<file path="config.mk">
export PLATFORM = ihp-sg13g2
export DESIGN_NAME = latch_bank_wr_ctrl_flat
export DESIGN_NICKNAME = d
export VERILOG_FILES = /design/src/rtl/latch_bank_wr_ctrl_pkg.sv /design/src/rtl/latch_bank_wr_ctrl_if.sv /design/src/rtl/latch_bank_wr_ctrl_phase_timer.sv /design/src/rtl/latch_bank_wr_ctrl.sv /design/src/flat_wrapper.sv
export SDC_FILE = /design/constraint.sdc
export NUM_CORES = 1
export LEC_CHECK = 0
export ABC_AREA = 1
export BUFFER_PORTS_ARGS = -buffer_cell sg13g2_buf_2
export CAP_MARGIN = 20
export CORE_AREA = 22 22 85 88
export DETAILED_ROUTE_END_ITERATION = 7
export DIE_AREA = 0 0 107 110
export SYNTH_ARGS = -nofsm -noshare
export SYNTH_HDL_FRONTEND = slang
export SYNTH_SLANG_ARGS = --single-unit
</file>
<file path="constraint.sdc">
create_clock -name CP -period 0.9 [get_ports CP]
set_input_delay 0.09 -clock CP [delete_from_list [all_inputs] [get_ports CP]]
set_output_delay 0.09 -clock CP [all_outputs]
set_load 0.05 [all_outputs]
</file>
<file path="src/rtl/latch_bank_wr_ctrl_pkg.sv">
// Shared types and helpers for the latch-bank write controller.
package latch_wr_pkg;

  typedef enum logic [1:0] {
    IDLE  = 2'd0,
    SETUP = 2'd1,
    PULSE = 2'd2,
    HOLD  = 2'd3
  } state_e;

  localparam int ONEHOT_MAX = 256;

  // Counter must hold max(S,P,H)-1; the +1 keeps a width of at least one bit.
  function automatic int cnt_w(input int s, input int p, input int h);
    int m;
    m = (s > p) ? s : p;
    m = (m > h) ? m : h;
    return $clog2(m) + 1;
  endfunction

  function automatic logic [ONEHOT_MAX-1:0] onehot(input logic [31:0] idx);
    logic [ONEHOT_MAX-1:0] v;
    v = '0;
    if (idx < ONEHOT_MAX) v[idx[7:0]] = 1'b1;
    return v;
  endfunction

endpackage

</file>
<file path="src/rtl/latch_bank_wr_ctrl_if.sv">
// Write handshake plus latch-bank drive bus.
interface latch_bank_wr_ctrl_if #(
  parameter int WIDTH = 8,
  parameter int DEPTH = 4,
  parameter int AW    = 2
);
  logic             WR_VALID;
  logic             WR_READY;
  logic [AW-1:0]    WR_ADDR;
  logic [WIDTH-1:0] WR_DATA;
  logic [WIDTH-1:0] LD_D;
  logic [DEPTH-1:0] LD_G;
  logic             BUSY;
  logic             ADDR_ERR;

  modport master (
    output WR_VALID, WR_ADDR, WR_DATA,
    input  WR_READY, LD_D, LD_G, BUSY, ADDR_ERR
  );

  modport slave (
    input  WR_VALID, WR_ADDR, WR_DATA,
    output WR_READY, LD_D, LD_G, BUSY, ADDR_ERR
  );
endinterface

</file>
<file path="src/rtl/latch_bank_wr_ctrl_phase_timer.sv">
// Loadable down-counter timing the SETUP/PULSE/HOLD phases.
module phase_timer #(
  parameter int CW = 2
) (
  input  logic          i_clk,
  input  logic          i_rst,
  input  logic          i_load,
  input  logic [CW-1:0] i_val,
  output logic [CW-1:0] o_cnt,
  output logic          o_zero
);
  logic [CW-1:0] r_cnt;

  always_ff @(posedge i_clk or posedge i_rst) begin
    if (i_rst)              r_cnt <= '0;
    else if (i_load)        r_cnt <= i_val;
    else if (r_cnt != '0)   r_cnt <= r_cnt - 1'b1;
  end

  assign o_cnt  = r_cnt;
  assign o_zero = (r_cnt == '0);
endmodule

</file>
<file path="src/rtl/latch_bank_wr_ctrl.sv">
// Write controller for a GTECH_LD1 latch bank: registered D bus, one timed
// one-hot gate pulse per write with D-stable setup and hold around it.
module latch_bank_wr_ctrl
  import latch_wr_pkg::*;
#(
  parameter int WIDTH     = 8,
  parameter int DEPTH     = 4,
  parameter int AW        = 2,
  parameter int SETUP_CYC = 1,
  parameter int PULSE_CYC = 1,
  parameter int HOLD_CYC  = 1
) (
  input logic                 CP,
  input logic                 RST,
  latch_bank_wr_ctrl_if.slave wr
);
  localparam int CW = cnt_w(SETUP_CYC, PULSE_CYC, HOLD_CYC);

  localparam logic [1:0] ST_IDLE  = IDLE;
  localparam logic [1:0] ST_SETUP = SETUP;
  localparam logic [1:0] ST_PULSE = PULSE;
  localparam logic [1:0] ST_HOLD  = HOLD;

  if (SETUP_CYC < 1 || PULSE_CYC < 1 || HOLD_CYC < 1) begin : g_bad_timing
    $fatal(1, "latch_bank_wr_ctrl: SETUP_CYC, PULSE_CYC and HOLD_CYC must be >= 1");
  end
  if (DEPTH < 1 || DEPTH > (1 << AW)) begin : g_bad_depth
    $fatal(1, "latch_bank_wr_ctrl: DEPTH must be in 1..2**AW");
  end

  logic [1:0]       r_state;
  logic [AW-1:0]    r_addr;
  logic [WIDTH-1:0] r_ld_d;
  logic [DEPTH-1:0] r_ld_g;
  logic             r_addr_err;

  logic             w_accept;
  logic             w_addr_oob;
  logic             w_load;
  logic [CW-1:0]    w_load_val;
  logic [CW-1:0]    w_cnt;
  logic             w_zero;

  assign w_accept   = (r_state == ST_IDLE) && wr.WR_VALID;
  assign w_addr_oob = {1'b0, wr.WR_ADDR} >= (AW+1)'(DEPTH);

  // Each phase loads N-1 on entry and leaves on the cycle the count hits zero.
  always_comb begin
    w_load     = 1'b0;
    w_load_val = '0;
    case (r_state)
      ST_IDLE:  if (w_accept) begin w_load = 1'b1; w_load_val = CW'(SETUP_CYC - 1); end
      ST_SETUP: if (w_zero)   begin w_load = 1'b1; w_load_val = CW'(PULSE_CYC - 1); end
      ST_PULSE: if (w_zero)   begin w_load = 1'b1; w_load_val = CW'(HOLD_CYC - 1);  end
      default: ;
    endcase
    assert (RST || (w_zero == (w_cnt == '0)));
  end

  phase_timer #(.CW(CW)) u_timer (
    .i_clk  (CP),
    .i_rst  (RST),
    .i_load (w_load),
    .i_val  (w_load_val),
    .o_cnt  (w_cnt),
    .o_zero (w_zero)
  );

  // Gate and data are written in different states, so they never move on the same edge.
  always_ff @(posedge CP or posedge RST) begin
    if (RST) begin
      r_state    <= ST_IDLE;
      r_addr     <= '0;
      r_ld_d     <= '0;
      r_ld_g     <= '0;
      r_addr_err <= 1'b0;
    end else begin
      r_addr_err <= 1'b0;
      case (r_state)
        ST_IDLE: if (w_accept) begin
          r_ld_d     <= wr.WR_DATA;
          r_addr     <= wr.WR_ADDR;
          r_addr_err <= w_addr_oob;
          r_state    <= ST_SETUP;
        end
        ST_SETUP: if (w_zero) begin
          r_ld_g  <= DEPTH'(onehot(32'(r_addr)));
          r_state <= ST_PULSE;
        end
        ST_PULSE: if (w_zero) begin
          r_ld_g  <= '0;
          r_state <= ST_HOLD;
        end
        default: if (w_zero) r_state <= ST_IDLE;
      endcase
    end
  end

  assign wr.LD_D     = r_ld_d;
  assign wr.LD_G     = r_ld_g;
  assign wr.WR_READY = (r_state == ST_IDLE);
  assign wr.BUSY     = (r_state != ST_IDLE);
  assign wr.ADDR_ERR = r_addr_err;
endmodule

</file>
<file path="src/flat_wrapper.sv">
// flat-port wrapper written by rule: the top's interface ports become plain ports
module latch_bank_wr_ctrl_flat import latch_wr_pkg::*;
#(
  parameter int WIDTH     = 8,
  parameter int DEPTH     = 4,
  parameter int AW        = 2,
  parameter int SETUP_CYC = 1,
  parameter int PULSE_CYC = 1,
  parameter int HOLD_CYC  = 1
)
  (CP, RST, wr_WR_VALID, wr_WR_ADDR, wr_WR_DATA, wr_WR_READY, wr_LD_D, wr_LD_G, wr_BUSY, wr_ADDR_ERR);
  latch_bank_wr_ctrl_if #(.WIDTH(WIDTH), .DEPTH(DEPTH), .AW(AW)) wr_i ();
  input logic CP;
  input logic RST;
  input wire logic [$bits(wr_i.WR_VALID)-1:0] wr_WR_VALID;
  input wire logic [$bits(wr_i.WR_ADDR)-1:0] wr_WR_ADDR;
  input wire logic [$bits(wr_i.WR_DATA)-1:0] wr_WR_DATA;
  output wire logic [$bits(wr_i.WR_READY)-1:0] wr_WR_READY;
  output wire logic [$bits(wr_i.LD_D)-1:0] wr_LD_D;
  output wire logic [$bits(wr_i.LD_G)-1:0] wr_LD_G;
  output wire logic [$bits(wr_i.BUSY)-1:0] wr_BUSY;
  output wire logic [$bits(wr_i.ADDR_ERR)-1:0] wr_ADDR_ERR;
  assign wr_i.WR_VALID = wr_WR_VALID;
  assign wr_i.WR_ADDR = wr_WR_ADDR;
  assign wr_i.WR_DATA = wr_WR_DATA;
  assign wr_WR_READY = wr_i.WR_READY;
  assign wr_LD_D = wr_i.LD_D;
  assign wr_LD_G = wr_i.LD_G;
  assign wr_BUSY = wr_i.BUSY;
  assign wr_ADDR_ERR = wr_i.ADDR_ERR;
  latch_bank_wr_ctrl #(.WIDTH(WIDTH), .DEPTH(DEPTH), .AW(AW), .SETUP_CYC(SETUP_CYC), .PULSE_CYC(PULSE_CYC), .HOLD_CYC(HOLD_CYC)) u_core (.CP(CP), .RST(RST), .wr(wr_i));
endmodule
</file>
* Word level (Yosys, flattened, before mapping) *
Cells that the tools add are included.

operators by class
  multipliers = 0
  bitwise gates (word level) = 0
  shifts and indexed selects = 0
  div/mod/pow operators = 0
  $add $sub $neg = 1
  mux-type cells = 15
  magnitude comparators = 2
  equal/unequal tests = 6
  reductions and logical operators = 9

operator list
  kind                                                                                 count
  2-bit by 9-bit less-than comparator with 1-bit output, second input constant         1
  2-bit 2-to-1 mux                                                                     4
  4-bit 2-to-1 mux                                                                     2
  4-bit case mux with 2 select lines                                                   1
  2-bit != test, second input constant                                                 3
  2-bit case mux with 3 select lines                                                   1
  1-bit 2-to-1 mux                                                                     5
  4-bit AND reduction                                                                  1
  2-bit nonzero test                                                                   2
  3-bit AND reduction                                                                  1
  1-bit demux with 2-bit select                                                        1
  2-bit by 1-bit == test with 1-bit output, second input constant                      1
  2-bit == test, second input constant                                                 1
  2-bit by 1-bit greater-or-equal comparator with 1-bit output, second input constant  1
  1-bit logical AND                                                                    2
  2-bit zero test                                                                      1
  2-bit by 1-bit != test with 1-bit output, second input constant                      1
  1-bit case mux with 2 select lines                                                   1
  2-bit AND reduction                                                                  1
  2-bit OR reduction                                                                   1
  1-bit subtractor, second input constant                                              1

word-level totals
  latch bits = 0
  memories = 0
  register bits after elaboration = 17
  memory bits (writable) = 0
  word-level logic and storage cells = 38
  bits of input ports = 13
  output and inout port bits = 15
  bits in read-only memories = 0

* Longest topological paths before layout *
Gate-level depths: netlist (run 1).

  word-level depth = 6
  depth in mapped cells = 5
  gate-level depth less buffers = 4

* By module *
From an unflattened synthesis (run 1), not the netlist that was laid out.

unflattened totals
  cells, all modules = 88
  area total of the unflattened synthesis = 1,377.1 sq um

by module, submodules not included
  module              times used  cells an instance  area each (sq um)  sequential area each (sq um)
  latch_bank_wr_ctrl  1           83                 1,299.1            783.8
  phase_timer         1           5                  78.0               49.0

* Least setup slack after synthesis (run 1) *
OpenSTA, ideal clock, no wires.

  path kind = register -> register
  from = register u_core.r_state[0]
  to = register u_core.r_ld_d[0] (netlist: u_core.wr.LD_D[0])
  path buffers = 1
  library setup time = 0.120 ns
  data arrival time = 0.725 ns
  stages on the path, launching flop included = 6
  setup slack = 0.055 ns
  period minus slack after synthesis = 0.845 ns
  required time = 0.780 ns
  cell sequence = dfrbpq_1 -> buf_8 -> nor2_2 -> nand2_2 -> nand2_1 -> nand2_1

on the way
  cells in the longest elaborated chain, start to end = 3

RTL lines
  element                                 line                      text
  from (decl)                             latch_bank_wr_ctrl.sv:31  logic [1:0] r_state;
  from (signal assigned)                  latch_bank_wr_ctrl.sv:72  r_state <= ST_IDLE;
  from (signal assigned)                  latch_bank_wr_ctrl.sv:84  r_state <= ST_SETUP;
  from (signal assigned)                  latch_bank_wr_ctrl.sv:88  r_state <= ST_PULSE;
  2-bit zero test *                       n/a
  via wr_WR_READY                         flat_wrapper.sv:18        output wire logic [$bits(wr_i.WR_READY)-1:0] wr_WR_READY;
  1-bit logical AND                       latch_bank_wr_ctrl.sv:44  assign w_accept = (r_state == ST_IDLE) && wr.WR_VALID;
  2-bit AND reduction (no source line) *  n/a
  to (signal assigned)                    latch_bank_wr_ctrl.sv:81  r_ld_d <= wr.WR_DATA;
  to (decl)                               latch_bank_wr_ctrl.sv:33  logic [WIDTH-1:0] r_ld_d;

The timed path passes the listed nets; every way through them passes the cells marked *.
A chain may end at the register's enable or synchronous reset.

* Worst setup path in the final report (run 1) *
  from = register u_core.r_state[0]
  to = register u_core.r_ld_d[6] (netlist: u_core.wr.LD_D[6])

on the way
  cells in the longest elaborated chain, start to end = 3

RTL lines
  element                                 line
  2-bit zero test *                       latch_bank_wr_ctrl.sv:44, latch_bank_wr_ctrl.sv:79
  1-bit logical AND                       latch_bank_wr_ctrl.sv:44
  2-bit AND reduction (no source line) *  n/a

Every way passes the cells marked *; elsewhere a longest branch is shown, timed or not.

==> results of run 1 <==
report_power, final:
part           switching (W)  total [W]  internal (W)
clock               0.000157   0.000267      0.000110
sequential          0.000146    0.00157       0.00142
combinational       0.000762    0.00107      0.000309
sequential cells by signal, indices dropped and copies added (netlist names):
| signal | cells |
|---|---|
| u_core.r_addr | 2 |
| u_core.wr.LD_D | 8 |
| u_core.r_state | 2 |
| u_core.wr.LD_G | 4 |
worst max-delay path by stage:
stage	endpoint	cells past startpoint
2_1_floorplan	u_core.wr.LD_D[0]$_DFFE_PP0P_	5
3_3_place_gp	u_core.wr.LD_D[6]$_DFFE_PP0P_	5
3_5_place_dp	u_core.wr.LD_D[6]$_DFFE_PP0P_	5
4_1_cts	u_core.wr.LD_D[6]$_DFFE_PP0P_	5
5_1_grt	u_core.wr.LD_D[2]$_DFFE_PP0P_	5
6_report	u_core.wr.LD_D[6]$_DFFE_PP0P_	5
worst max-delay path: stages (launching register included):
cell	delay, ps
dfrbpq_2	230
nor2_2	90
nand2_2	110
buf_1	140
nand2_1	50
nand2_1	50
stage by stage:
step / setup WS (ps) / instance area [µm²] / total power (W)
finish: 108 / 1530 / 0.00290
global route: 21.2 / 1530 / 0.00307
CTS: 51.6 / 1530 / 0.00294
detailed placement: 78.5 / 1480 / 0.00267
global placement: 148 / 1480 / 0.00266
floorplan: 55.0 / 1240 / 0.00235
kinds of logic (layout without fill, tap and decap cells):
logic type,after synthesis,in the layout,share of synthesized area [%]
and+or+nand+nor,45,45,28.8
DFF,16,16,63.2
buffers and inverters,9,43,5.56
other,1,1,0.585
AOI/OAI and AO/OA,1,1,0.731
xor gates and xnor gates,1,1,1.17
final cells by class:
cell class	instances	area [µm²]
Timing Repair Buffer	31	274
Clock buffer	5	45.4
Inverter	7	38.1
Sequential cell	16	786
Fill cell	272	2510
Multi-Input combinational cell	47	381
Tie cell	1	7.26
routing by layer:
| layer | track usage (%) | part of all wire (%) |
|---|---|---|
| Metal3 | 5.16 | 46 |
| Metal4 | 0 | 0.16 |
| Metal5 | 0 | 0 |
| Metal2 | 8.46 | 54 |
repair_timing:
item | in CTS | in global routing
endpoints found under the setup margin | 0 | 5
gates resized for setup | 0 | 1
setup buffers | 0 | 0
cell usage in the layout, fill, tap and decap left out, types with 4 or more instances in the layout:
cell / count
dfrbpq_1: 15
inv_1: 7
buf_2: 32
nand2_1: 38
nand4_1: 4
buf_1: 4
==> impl_metrics.py, run 1 <==
metrics = {
    "placement": {
        "place.gp.congestion": 0.497,
        "dp_hpwl_mm": 2.08,
        "portBuffers": 26,
        "dp.cells": 102,
    },
    "floorplanning": {
        "num_rows": 17,
        "die_area_um2": 11800,
        "die_h_um": 110,
        "io_pins": 28,
        "nWellTaps": 0,
        "die_w_um": 107,
        "initial_core_util_pct": 30.7,
        "core_um2": 4040,
    },
    "synth": {
        "synth_seq_cells": 16,
        "ys.flop_type": "dfrbpq_1",
        "netlist-cell-type-count": 12,
        "synthCells": 73,
        "yosys.area.top_type_share_pct": 63.2,
        "seq_area_frac_synth_pct": 63.2,
        "yosys_warnings": 1,
        "synth_area_um2": 1240,
        "syn_area_per_cell_um2": 17.0,
        "syn_nets": 86,
        "synth_most_common_cell": "nand2_1",
        "synth_area_leaders": "dfrbpq_1, nand2_1, nand4_1",
        "synthTopCellsByCount": "nand2_1, dfrbpq_1, inv_1, nand4_1",
        "yosys.area.top_type": "dfrbpq_1",
    },
    "power": {
        "ir_worst_vdd_mv": 12.0,
        "pwr_density_cell_nw_per_um2": 1900,
        "power.leakage_nw": 161,
    },
    "setup_path": {
        "required_ps": 970,
        "path_class": "register to register",
        "cp-start-kind": "register",
        "arrival_ps": 870,
        "r2r-end": "u_core.wr.LD_D[6]$_DFFE_PP0P_",
        "startpoint": "u_core.r_state[0]$_DFFE_PP0P_",
        "crit-reg2reg-launch": "u_core.r_state[0]$_DFFE_PP0P_",
        "rr_worst_depth": 5,
        "end_kind": "register",
        "worst-path-max-fanout": 8,
        "worst-r2r-setup-slack_ps": 110,
    },
    "worst_hold_path": {
        "hold_start": "wr_WR_DATA[7]",
        "whs_path_depth": 3,
        "hold-path-endpoint": "u_core.wr.LD_D[7]$_DFFE_PP0P_",
        "hp-class": "input pin to register",
    },
    "cells_and_area": {
        "num-nets-final": 122,
        "post-route-util_pct": 37.9,
        "drive_gt1_share_pct": 33.6,
        "syn2layout_area_growth_pct": 23.4,
        "final_cells": 107,
        "diodes": 0,
    },
    "grt": {
        "grt_max_degree": 9,
        "grt_pass1_wl_mm": 3.79,
        "globalRouteOverflowTotal": 0,
        "track_usage_pct": 3.32,
        "grt_pass1_vias": 546,
        "antenna_found_initial": 0,
    },
    "job": {
        "maxCapViolations": 0,
    },
    "timing": {
        "finalSetupViolCount": 0,
        "maxSlewViolCount": 0,
        "finalHoldViolations": 0,
        "tightest_slew_ps": 179,
        "rsz0062_at_grt": "no",
        "timing.hold.ws_ps": 60.9,
        "finalCritPeriodShare_pct": 88.0,
        "finalCriticalPeriod_ps": 792,
        "fmax_ghz": 1.26,
        "drv_fanout": 0,
        "slew_headroom_pct": 92.9,
        "tns_ps": 0,
        "clock_skew_ps": 8.92,
    },
    "route": {
        "wirelength_mm": 2.54,
        "dr.pass1.iters": 3,
        "dr_wl_metal3_mm": 1.16,
        "wl_metal4_um": 4,
        "routedWlPerCell_um": 23.8,
        "drcViolationCount": 0,
        "drtIter0Drc": 20,
        "ant_nets": 0,
        "num_vias": 525,
        "wl_metal2_mm": 1.38,
        "vias_per_cell": 4.91,
    },
    "clocking": {
        "cts_inserted_buffers": 5,
        "cts_tree": "done",
        "numClockSinks": 16,
        "clockBufferDepth": 2,
        "hold_buffers": 0,
        "htreeDepth": 2,
        "clk_pin_slew_ps": 60,
        "clock_latency_ps": 190,
        "cts_root_buf": "buf_2",
    },
    "outcome": {
        "status": "complete, no violations",
    },
}
Power figures use the tool's default switching activity.
==> run 2: changes to the inputs <==
CORE_AREA = unset   (was 22 22 85 88)
CORE_MARGIN = 22   (was unset)
CORE_UTILIZATION = 30   (was unset)
DIE_AREA = unset   (was 0 0 107 110)
==> run 2 against run 1 <==
- hold slack improved by 1.5 ps
- via count rose by 5.5%
- power rose by 0.44%
- register-to-register slack got worse by 30 ps
- critical path depth fell by 1
- design area rose by 0.47%
- fmax fell by 3.9%
- critical path type unchanged
- critical endpoint is now u_core.wr.LD_G[2]$_DFFE_PP0P_
- largest cell class unchanged
==> impl_metrics.py, run 2 (synthesis gave the netlist of run 1 again) <==
metrics = {
    "outcome": {
        "status": "complete, no violations",
    },
    "setup_path": {
        "cp-endpoint": "u_core.wr.LD_G[2]$_DFFE_PP0P_",
        "worst-path-max-fanout": 5,
        "required_ps": 970,
        "end_kind": "register",
        "startpoint": "u_core.r_state[0]$_DFFE_PP0P_",
        "r2r-end": "u_core.wr.LD_G[2]$_DFFE_PP0P_",
        "arrival_ps": 890,
        "rr_worst_depth": 4,
        "crit-reg2reg-launch": "u_core.r_state[0]$_DFFE_PP0P_",
        "cp-start-kind": "register",
        "worst-r2r-setup-slack_ps": 80,
        "path_class": "register to register",
    },
    "floorplanning": {
        "core_um2": 3860,
        "die_area_um2": 11700,
        "die_w_um": 108,
        "num_rows": 16,
        "die_h_um": 108,
        "io_pins": 28,
        "initial_core_util_pct": 32.1,
        "nWellTaps": 0,
    },
    "clocking": {
        "numClockSinks": 16,
        "clockBufferDepth": 2,
        "cts_tree": "done",
        "cts_root_buf": "buf_2",
        "hold_buffers": 0,
        "cts_setup_buffers": 0,
        "cts_inserted_buffers": 5,
        "clk_pin_slew_ps": 50,
        "postCtsResizedCells": 0,
        "htreeDepth": 2,
        "clock_latency_ps": 190,
    },
    "timing": {
        "finalSetupViolCount": 0,
        "slew_headroom_pct": 91.0,
        "drv_fanout": 0,
        "timing.hold.ws_ps": 62.4,
        "rsz0062_at_grt": "no",
        "tns_ps": 0,
        "fmax_ghz": 1.21,
        "finalCriticalPeriod_ps": 824,
        "finalCritPeriodShare_pct": 91.6,
        "clock_skew_ps": 7.60,
        "finalHoldViolations": 0,
        "tightest_slew_ps": 225,
        "maxSlewViolCount": 0,
    },
    "route": {
        "routedWlPerCell_um": 23.2,
        "num_vias": 554,
        "vias_per_cell": 5.13,
        "drcViolationCount": 0,
        "ant_nets": 0,
        "wirelength_mm": 2.51,
        "drtIter0Drc": 17,
        "dr.pass1.iters": 2,
    },
    "cells_and_area": {
        "diodes": 0,
        "layout_commonest_cell": "nand2_1",
        "syn2layout_area_growth_pct": 24.0,
        "drive_gt1_share_pct": 33.3,
        "fin_area_um2": 1540,
        "final_cell_mix": "nand2_1, buf_2, dfrbpq_1",
        "final_cells": 108,
        "largest_reg_flops": 8,
        "num-nets-final": 123,
    },
    "power": {
        "internal_power_w": 0.00185,
        "pwr_density_cell_nw_per_um2": 1900,
        "ir_worst_vdd_mv": 6.79,
        "combPwrFrac_pct": 38.0,
        "switchingPower_w": 0.00107,
        "power.leakage_nw": 149,
        "pwr-share-seq_pct": 53.0,
        "sw_frac_of_total_pct": 36.7,
        "finalPower_w": 0.00292,
        "clock_power_share_pct": 9.0,
    },
    "grt": {
        "track_usage_pct": 3.23,
        "grt_pass1_vias": 615,
        "grt_pass1_wl_mm": 3.95,
        "grt_max_degree": 9,
        "globalRouteOverflowTotal": 0,
        "antenna_found_initial": 0,
    },
    "placement": {
        "placed_area_um2": 1490,
        "dp_hpwl_mm": 2.06,
        "place.gp.congestion": 0.508,
        "portBuffers": 26,
        "dp.cells": 103,
    },
    "job": {
        "maxCapViolations": 0,
    },
    "worst_hold_path": {
        "hp-class": "input pin to register",
    },
}
[run 2: how the worst min path moves through the flow]
stage,start,end,cells after the start
2_1_floorplan,wr_WR_ADDR[0],u_core.r_addr[0]$_DFFE_PP0P_,2
3_3_place_gp,wr_WR_DATA[1],u_core.wr.LD_D[1]$_DFFE_PP0P_,3
3_5_place_dp,wr_WR_ADDR[0],u_core.r_addr[0]$_DFFE_PP0P_,3
4_1_cts,wr_WR_DATA[4],u_core.wr.LD_D[4]$_DFFE_PP0P_,3
5_1_grt,wr_WR_ADDR[0],u_core.r_addr[0]$_DFFE_PP0P_,3
6_report,wr_WR_DATA[4],u_core.wr.LD_D[4]$_DFFE_PP0P_,3
[run 2: final cells by class]
type,count,area [µm²]
fill,265,2320
sequential,16,784
multi-input combinational,47,381
timing repair buffer,32,283
clock buffer,5,45.4
inverter,7,38.1
tie,1,7.26
[run 2: layer usage]
layer   track usage [%]  routed length [µm]  part of all wire [%]  vias to the layer above
Metal5                0                   0                     0                        -
Metal4                0                  19                  0.76                        0
Metal3             5.39                1160                    46                        8
Metal2             7.83                1330                    53                      242
Metal1                -                   -                     -                      304
[run 2: per-stage QoR]
step,util [%],setup slack [ps]
finish,39.8,75.6
global placement,38.6,99.9
global route,39.8,22.9
detailed placement,38.6,93.9
floorplan,-,55.0
CTS,39.8,64.3
[run 2: critical path: stages, from the launching register on]
cell and delay (ps):
dfrbpq_1 240, buf_2 130, xnor2_1 200, nand2_1 90
nand2_1 50
[run 2: power groups by stage]
| stage | sequential (W) | combinational [W] | clock [W] |
|---|---|---|---|
| after floorplan | 0.00191 | 0.000439 | 0 |
| after global placement | 0.00155 | 0.00111 | 0 |
| after detailed placement | 0.00156 | 0.00112 | 0 |
| after CTS | 0.00155 | 0.00113 | 0.000269 |
| after global routing | 0.00157 | 0.00120 | 0.000301 |
| final | 0.00155 | 0.00111 | 0.000263 |
